## src/rtl/stoch_im2col_sequencer.sv

```systemverilog
// Streams the im2col expansion of one captured signed stochastic frame (plus/minus
// bit planes), one zero-padded patch row per valid/ready handshake, in raster order.
module stoch_im2col_sequencer #(
  parameter int IM_HEIGHT = 4,
  parameter int IM_WIDTH  = 4,
  parameter int CHANNELS  = 2,
  parameter int KERNEL_H  = 3,
  parameter int KERNEL_W  = 3,
  parameter int PAD_H     = 1,
  parameter int PAD_W     = 1,
  parameter int STRIDE_H  = 1,
  parameter int STRIDE_W  = 1,
  localparam int OUT_H      = (IM_HEIGHT + 2*PAD_H - KERNEL_H) / STRIDE_H + 1,
  localparam int OUT_W      = (IM_WIDTH + 2*PAD_W - KERNEL_W) / STRIDE_W + 1,
  localparam int COL_HEIGHT = OUT_H * OUT_W,
  localparam int COL_WIDTH  = KERNEL_H * KERNEL_W * CHANNELS,
  localparam int RW         = (COL_HEIGHT > 1) ? $clog2(COL_HEIGHT) : 1
) (
  input  logic                                          CLK,
  input  logic                                          nRST,
  input  logic                                          start,
  input  logic                                          abort,
  input  logic [IM_HEIGHT-1:0][IM_WIDTH-1:0][CHANNELS-1:0] im_p,
  input  logic [IM_HEIGHT-1:0][IM_WIDTH-1:0][CHANNELS-1:0] im_m,
  output logic [COL_WIDTH-1:0]                          patch_p,
  output logic [COL_WIDTH-1:0]                          patch_m,
  output logic [RW-1:0]                                 patch_row,
  output logic                                          patch_valid,
  input  logic                                          patch_ready,
  output logic                                          patch_last,
  output logic                                          busy,
  output logic                                          done
);

  localparam int YW  = (IM_HEIGHT > 1) ? $clog2(IM_HEIGHT) : 1;
  localparam int XW  = (IM_WIDTH  > 1) ? $clog2(IM_WIDTH)  : 1;
  localparam int CHW = (CHANNELS  > 1) ? $clog2(CHANNELS)  : 1;
  localparam int BW  = (COL_WIDTH > 1) ? $clog2(COL_WIDTH) : 1;

  typedef logic [IM_HEIGHT-1:0][IM_WIDTH-1:0][CHANNELS-1:0] img_t;
  typedef enum logic [1:0] {S_IDLE, S_STREAM, S_DONE} state_t;

  // Window origin may sit in the padding, so indices are signed before the range test.
  function automatic logic [COL_WIDTH-1:0] build_patch(input img_t img, input int oy, input int ox);
    logic [COL_WIDTH-1:0] p;
    int y;
    int x;
    p = '0;
    for (int ch = 0; ch < CHANNELS; ch++) begin
      for (int kr = 0; kr < KERNEL_H; kr++) begin
        for (int kc = 0; kc < KERNEL_W; kc++) begin
          y = oy * STRIDE_H - PAD_H + kr;
          x = ox * STRIDE_W - PAD_W + kc;
          if (y >= 0 && y < IM_HEIGHT && x >= 0 && x < IM_WIDTH)
            p[BW'(kc + kr*KERNEL_W + ch*KERNEL_H*KERNEL_W)] = img[YW'(y)][XW'(x)][CHW'(ch)];
        end
      end
    end
    return p;
  endfunction

  state_t               state_q;
  img_t                 img_p_q, img_m_q;
  logic [RW-1:0]        ox_q, oy_q, row_q;
  logic [COL_WIDTH-1:0] patch_p_q, patch_m_q;
  logic                 valid_q, last_q, busy_q, done_q;

  logic [RW-1:0]        ox_d, oy_d, row_d;
  logic [COL_WIDTH-1:0] patch_p_d, patch_m_d;
  logic                 last_d;

  // NOTE: every always_comb output gets a default first, so no path leaves it unassigned (no latch).
  always_comb begin
    ox_d  = ox_q + 1'b1;
    oy_d  = oy_q;
    if (ox_q == RW'(OUT_W - 1)) begin
      ox_d = '0;
      oy_d = oy_q + 1'b1;
    end
    row_d     = row_q + 1'b1;
    last_d    = (row_d == RW'(COL_HEIGHT - 1));
    patch_p_d = build_patch(img_p_q, int'(oy_d), int'(ox_d));
    patch_m_d = build_patch(img_m_q, int'(oy_d), int'(ox_d));
  end

  // NOTE: state uses non-blocking assignments only; the captured image is reset too, since
  // the frame must read as all-zero until the first start.
  always_ff @(posedge CLK or negedge nRST) begin
    if (!nRST) begin
      state_q   <= S_IDLE;
      img_p_q   <= '0;
      img_m_q   <= '0;
      ox_q      <= '0;
      oy_q      <= '0;
      row_q     <= '0;
      patch_p_q <= '0;
      patch_m_q <= '0;
      valid_q   <= 1'b0;
      last_q    <= 1'b0;
      busy_q    <= 1'b0;
      done_q    <= 1'b0;
    end else begin
      case (state_q)
        S_IDLE: begin
          done_q <= 1'b0;
          if (start && !abort) begin
            img_p_q   <= im_p;
            img_m_q   <= im_m;
            patch_p_q <= build_patch(im_p, 0, 0);
            patch_m_q <= build_patch(im_m, 0, 0);
            ox_q      <= '0;
            oy_q      <= '0;
            row_q     <= '0;
            valid_q   <= 1'b1;
            last_q    <= (COL_HEIGHT == 1);
            busy_q    <= 1'b1;
            state_q   <= S_STREAM;
          end
        end
        S_STREAM: begin
          if (abort) begin
            valid_q <= 1'b0;
            last_q  <= 1'b0;
            busy_q  <= 1'b0;
            state_q <= S_IDLE;
          end else if (valid_q && patch_ready) begin
            if (last_q) begin
              valid_q <= 1'b0;
              last_q  <= 1'b0;
              busy_q  <= 1'b0;
              done_q  <= 1'b1;
              state_q <= S_DONE;
            end else begin
              ox_q      <= ox_d;
              oy_q      <= oy_d;
              row_q     <= row_d;
              patch_p_q <= patch_p_d;
              patch_m_q <= patch_m_d;
              last_q    <= last_d;
            end
          end
        end
        S_DONE: begin
          done_q  <= 1'b0;
          state_q <= S_IDLE;
        end
        default: state_q <= S_IDLE;
      endcase
    end
  end

  assign patch_p     = patch_p_q;
  assign patch_m     = patch_m_q;
  assign patch_row   = row_q;
  assign patch_valid = valid_q;
  assign patch_last  = last_q;
  assign busy        = busy_q;
  assign done        = done_q;

endmodule

```

## config.mk

```make
export PLATFORM = asap7
export DESIGN_NAME = stoch_im2col_sequencer
export DESIGN_NICKNAME = d
export VERILOG_FILES = /design/src/rtl/stoch_im2col_sequencer.sv
export SDC_FILE = /design/constraint.sdc
export NUM_CORES = 1
export LEC_CHECK = 0
export ABC_CLOCK_PERIOD_IN_PS = 685
export BUFFER_PORTS_ARGS = -buffer_cell BUFx2_ASAP7_75t_R
export CELL_PAD_IN_SITES_DETAIL_PLACEMENT = 1
export CELL_PAD_IN_SITES_GLOBAL_PLACEMENT = 2
export CORE_UTILIZATION = 40
export CORNER = WC
export CTS_BUF_LIST = BUFx8_ASAP7_75t_R
export CTS_CLUSTER_DIAMETER = 20
export DETAILED_ROUTE_END_ITERATION = 12
export GPL_ROUTABILITY_DRIVEN = 0
export PLACE_DENSITY = 0.95
export SLEW_MARGIN = 20
export SYNTH_ARGS = -nofsm -noshare
export SYNTH_HDL_FRONTEND = slang
export SYNTH_SLANG_ARGS = --single-unit
```

## constraint.sdc

```tcl
# times in ps, capacitances in fF
create_clock -name CLK -period 685 [get_ports CLK]
set_input_delay 205.5 -clock CLK [delete_from_list [all_inputs] [get_ports CLK]]
set_output_delay 205.5 -clock CLK [all_outputs]
set_load 2 [all_outputs]
```

==> flow_metrics.py, run 1 <==
metrics = {
    "job": {
        "cap_violations": 0,
    },
    "placement": {
        "dp_hpwl_um": 1702,
        "placed_area_um2": 94.01,
        "preCtsSetupSlack_ps": 76.58,
        "port_buffers": 62,
        "placed_cells": 906,
    },
    "route": {
        "ant_nets": 0,
        "wl_m3_um": 1073,
        "first_pass_iters": 4,
        "wire_per_inst_um": 2.472,
        "vias": 7245,
        "routed_wirelength_um": 2274,
        "vias_per_cell": 7.875,
        "wl_m4_um": 245,
        "wl_m2_um": 898,
        "drt-initial-drc-count": 212,
        "remaining_drc_errors": 0,
    },
    "sta": {
        "rsz0062_at_grt": "false",
        "worst_slew_pin_slew_ps": 212.8,
        "layout_setup_ws_ps": 66.31,
        "slew_violations": 0,
        "finClkSkew_ps": 4.480,
        "timing.final.crit_period_ps": 618.7,
        "fin_crit_sh": 0.9032,
        "slew_headroom": 0.3351,
        "hold_violations": 0,
        "setup_tns_ps": 0,
        "holdWs_ps": 106.0,
        "finalSetupViolCount": 0,
        "fmax_mhz": 1616,
    },
    "clocking": {
        "ctsResizeCount": 0,
        "ctsRootBufferMaster": "BUFx8",
        "clkLatencyLatePin_ps": 77,
        "cts_made_buffers": 9,
        "postCtsHoldBufs": 0,
        "cts_buffer_depth": 2,
        "cts_max_level": 3,
        "cts_tree": "built",
        "clk_pin_slew_ps": 22,
        "cts_setup_buffers": 0,
        "cts.sinks": 67,
    },
    "die": {
        "num_rows": 54,
        "die_area_um2": 280.4,
        "die_w_um": 16.75,
        "ios": 113,
        "design.core.area_um2": 214.2,
        "start_util": 0.4061,
        "die_h_um": 16.75,
    },
    "synthesis": {
        "synthXorXnorAreaFrac": 0.003688,
        "synth_seq_cells": 67,
        "synthAdderAreaFrac": 0,
        "synth_top_area_share": 0.2920,
        "synth.avg_cell_area_um2": 0.1228,
        "ys.warnings.count": 1,
        "synth_largest_area_cell": "DFFASRHQNx1",
        "netlist_instances": 708,
        "synth_comb_area_leader": "simple AND/OR/NAND/NOR gates",
        "synth_cell_types": 39,
        "async_flop_share": 1.000,
        "synth_ff_type": "DFFASRHQNx1",
        "synth_compound_area_frac": 0.2939,
        "netlist_top_cells_area": "DFFASRHQNx1 (29%), AO21x1 (8.2%), OR3x1 (7.1%)",
        "yosys.area_share.simple": 0.3070,
        "ys_seq_area_frac": 0.2920,
        "synth_area_um2": 86.97,
    },
    "critical_path": {
        "cp_data_required_time_ps": 751,
        "worstPathMaxFanout": 26,
        "crit_type": "flip-flop to flip-flop",
        "arrival_ps": 685,
        "startpoint_type": "flip-flop",
        "end_kind": "flip-flop",
    },
    "grt": {
        "track_usage": 0.09700,
        "grt_pass1_vias": 6641,
        "grt_pass1_wl_um": 3496,
        "gr-total-overflow": 0,
        "grt_max_degree": 57,
    },
    "run_status": {
        "status": "completed",
    },
    "cells_and_area": {
        "final_nets": 878,
        "diodes": 0,
        "layout-drive-gt1-share": 0.2869,
        "fillers": 1463,
        "area_growth_pct": 10.51,
        "final_cells": 920,
        "fin_area_um2": 96.11,
    },
    "pwr": {
        "peakVddDrop_v": 0.001218,
        "p_per_area_nw_per_um2": 5182,
        "power.leakage_nw": 1031,
    },
    "min_path": {
        "hold_class": "flip-flop to flip-flop",
    },
}
critical path, stage by stage (launching register included):
cell and delay (ps):
DFFASRHQNx1 155, BUFx2 119, NOR2x1 42, OA211x2 61, OR4x1 59, OR3x1 56
OA21x2 43, AO222x2 64
cell usage after synthesis (21+ instances only):
master and n:
AND2x2 39, AO21x1 82, OA21x2 22, AND4x1 40, NOR2x1 26, OR3x1 71, OA211x2 21, NAND2x1 24
DFFASRHQNx1 67, INVx1 52, AND3x1 27, OR4x1 31, BUFx2 71, AOI21x1 24
power by group:
group	internal, mW	total [mW]	switching [mW]	leakage, nW
combinational	0.130	0.256	0.125	851
clock	0.0433	0.0753	0.0320	38.4
sequential	0.124	0.167	0.0434	141
total	0.297	0.498	0.200	1030
final cells by class:
type | instances | area, µm² | area share
sequential | 67 | 25.40 | 0.2643
timing repair buffer | 91 | 6.867 | 0.07145
tie | 85 | 3.718 | 0.03868
multi-input combinational | 503 | 52.58 | 0.5470
clock buffer | 11 | 1.925 | 0.02002
tap | 108 | 3.149 | 0.03277
inverter | 52 | 2.304 | 0.02397
clock inverter | 3 | 0.1750 | 0.001820
worst paths after layout:
check | start | end | slack [ps] | cells past startpoint
min in group asynchronous | nRST | img_m_q[4] | 167 | 1
min | img_p_q[0] | img_p_q[0] | 106 | 1
max reg2reg | oy_q[0] | patch_m[3] | 66 | 7
min reg2reg | img_p_q[0] | img_p_q[0] | 106 | 1
max in group asynchronous | nRST | patch_p[2] | 369 | 2
max | oy_q[0] | patch_m[3] | 66 | 7
flip-flops by register name, indices dropped and copies added, names as in the netlist:
name / cells
img_m_q: 16
img_p_q: 16
patch_m: 9
patch_p: 9
ox_q: 4
oy_q: 4
patch_row: 4
state_q: 2
done: 1
patch_last: 1
patch_valid: 1
kinds of logic (layout without fill, tap and decap cells):
group / after synthesis / count (layout)
compound gates: 216 / 216
xor+xnor: 2 / 2
flops: 67 / 67
other cells: 2 / 85
buf+inv: 136 / 157
simple gates: 285 / 285
cells in the final DEF, fill, tap and decap left out, types with 18 or more instances in the layout:
cell / count
AND2x2: 39
AND3x1: 27
AND4x1: 40
AO21x1: 82
AOI21x1: 24
BUFx2: 85
DFFASRHQNx1: 67
INVx1: 50
NAND2x1: 24
NOR2x1: 26
OA211x2: 21
OA21x2: 22
OR3x1: 71
OR4x1: 31
TIEHIx1: 67
TIELOx1: 18
metal layers:
| metal | vias up | global-route usage | share of wire |
|---|---|---|---|
| M2 | 4053 | 0.2343 | 0.39 |
| M4 | 60 | 0.02795 | 0.11 |
| M5 | 0 | 0.02290 | 0.025 |
| M7 | - | 0 | 0 |
| M1 | 2677 | - | - |
| M3 | 455 | 0.1891 | 0.47 |
| M6 | 0 | 0 | 0 |
metrics by stage:
step,total power [mW],utilization
finish,0.4980,0.4488
global route,0.5178,0.4488
global placement,0.4194,0.4390
detailed placement,0.4222,0.4390
CTS,0.4975,0.4488
floorplan,0.3756,-
(Power assumes the default switching activity.)
==> run 2, diff against run 1 <==
==> constraint.sdc (replaced) <==
# times in ps, capacitances in fF
create_clock -name CLK -period 685 [get_ports CLK]
set_input_delay 137 -clock CLK [delete_from_list [all_inputs] [get_ports CLK]]
set_output_delay 137 -clock CLK [all_outputs]
set_load 2 [all_outputs]
==> flow_metrics.py, run 2 (synthesis results as in run 1) <==
metrics = {
    "run_status": {
        "status": "completed",
    },
    "die": {
        "start_util": 0.4061,
        "die_h_um": 16.75,
        "num_rows": 54,
        "die_area_um2": 280.4,
        "design.core.area_um2": 214.2,
        "die_w_um": 16.75,
        "ios": 113,
    },
    "sta": {
        "fmax_mhz": 1646,
        "setup_tns_ps": 0,
        "timing.final.crit_period_ps": 607.4,
        "slew_headroom": 0.3263,
        "slew_violations": 0,
        "hold_violations": 0,
        "finClkSkew_ps": 4.713,
        "fin_crit_sh": 0.8867,
        "rsz0062_at_grt": "false",
        "finalSetupViolCount": 0,
        "worst_slew_pin_slew_ps": 215.6,
    },
    "placement": {
        "dp_hpwl_um": 1715,
        "placed_area_um2": 93.92,
        "port_buffers": 62,
        "placed_cells": 905,
    },
    "critical_path": {
        "startpoint_type": "flip-flop",
        "slowest_stage": "DFFASRHQNx1",
        "worstPathMaxFanout": 42,
        "cp_data_required_time_ps": 733,
        "arrival_ps": 655,
        "crit_type": "flip-flop to flip-flop",
        "end_kind": "flip-flop",
        "crit_chain": "BUFx6f > NOR2x1 > AND3x1 > OAI22x1 > AND4x1 > OA211x2 > AO211x2",
        "slowest_delay_ps": 158,
    },
    "route": {
        "wl_m4_um": 250,
        "remaining_drc_errors": 0,
        "drt-initial-drc-count": 213,
        "vias": 7338,
        "wire_per_inst_um": 2.503,
        "ant_nets": 0,
        "routed_wirelength_um": 2305,
        "vias_per_cell": 7.967,
        "wl_m3_um": 1079,
        "first_pass_iters": 5,
        "wl_m2_um": 907,
    },
    "grt": {
        "gr-total-overflow": 0,
        "track_usage": 0.09811,
        "grt_pass1_vias": 6586,
        "grt_pass1_wl_um": 3511,
        "grt_max_degree": 57,
    },
    "clocking": {
        "ctsRootBufferMaster": "BUFx8",
        "cts_setup_buffers": 0,
        "cts_tree": "built",
        "clkLatencyLatePin_ps": 79,
        "cts_buffer_depth": 2,
        "clk_pin_slew_ps": 26,
        "postCtsHoldBufs": 0,
        "cts_max_level": 3,
        "ctsResizeCount": 0,
        "cts_made_buffers": 9,
        "cts.sinks": 67,
    },
    "min_path": {
        "hold_class": "input port to flip-flop",
    },
    "cells_and_area": {
        "fillers": 1428,
        "layout_common_cells": "BUFx2 (83), AO21x1 (82), OR3x1 (71)",
        "final_nets": 877,
        "fin_area_um2": 96.30,
        "layout-drive-gt1-share": 0.2878,
        "layout_commonest_cell": "BUFx2",
        "reg_top3": "img_m_q x16, img_p_q x16",
        "final_cells": 921,
        "diodes": 0,
        "area_growth_pct": 10.73,
    },
    "pwr": {
        "p_per_area_nw_per_um2": 5257,
        "peakVddDrop_v": 0.001309,
        "power.leakage_nw": 1036,
        "total_power_mw": 0.5063,
    },
    "job": {
        "cap_violations": 0,
    },
}
-- run 2: final cells by class --
type / instances / area, µm² / share of cell area
Clock inverter: 4 / 0.2770 / 0.002877
Sequential cell: 67 / 25.40 / 0.2637
Multi-Input combinational cell: 503 / 52.58 / 0.5460
Tie cell: 85 / 3.718 / 0.03861
Inverter: 52 / 2.304 / 0.02392
Clock buffer: 12 / 2.100 / 0.02180
Timing Repair Buffer: 90 / 6.780 / 0.07040
Tap cell: 108 / 3.149 / 0.03270
-- run 2: critical path, delay by kind of cell (launching register included) --
family | cells | cell delay (ps)
compound gates | 3 | 147
buf+inv | 1 | 84
flops | 1 | 158
simple gates | 3 | 179
-- run 2: final timing paths --
check | start | slack, ps | endpoint | cells past startpoint
setup / recovery | oy_q[1] | 78 | patch_p[8] | 7
hold / removal | im_p[28] | 87 | img_p_q[28] | 2
setup reg to reg | oy_q[1] | 78 | patch_p[8] | 7
hold reg to reg | state_q[0] | 106 | state_q[0] | 1
max in group asynchronous | nRST | 436 | patch_p[0] | 2
min in group asynchronous | nRST | 98 | img_m_q[4] | 1
-- run 2: routing by layer --
metal / part of all wire / vias up / global-route usage
M1: - / 2677 / -
M2: 0.39 / 4078 / 0.2418
M3: 0.47 / 517 / 0.1885
M4: 0.11 / 62 / 0.02267
M5: 0.029 / 2 / 0.02737
M6: 0 / 2 / 0
M7: 0 / - / 0
-- run 2: stage by stage --
stage | utilization | hold slack [ps] | setup WS, ps
3_5_place_dp | 0.4386 | 105.4 | 94.27
5_1_grt | 0.4497 | 82.48 | 66.08
2_1_floorplan | - | 91.20 | 192.6
6_report | 0.4497 | 86.65 | 77.59
3_3_place_gp | 0.4386 | 103.7 | 95.90
4_1_cts | 0.4497 | 86.31 | 91.99
-- run 2: power by group --
part	switching, mW	total (mW)	leakage [nW]	internal [mW]
Sequential	0.0433	0.167	141	0.123
Combinational	0.126	0.257	851	0.129
Clock	0.0348	0.0827	43.5	0.0478
Total	0.205	0.506	1040	0.301
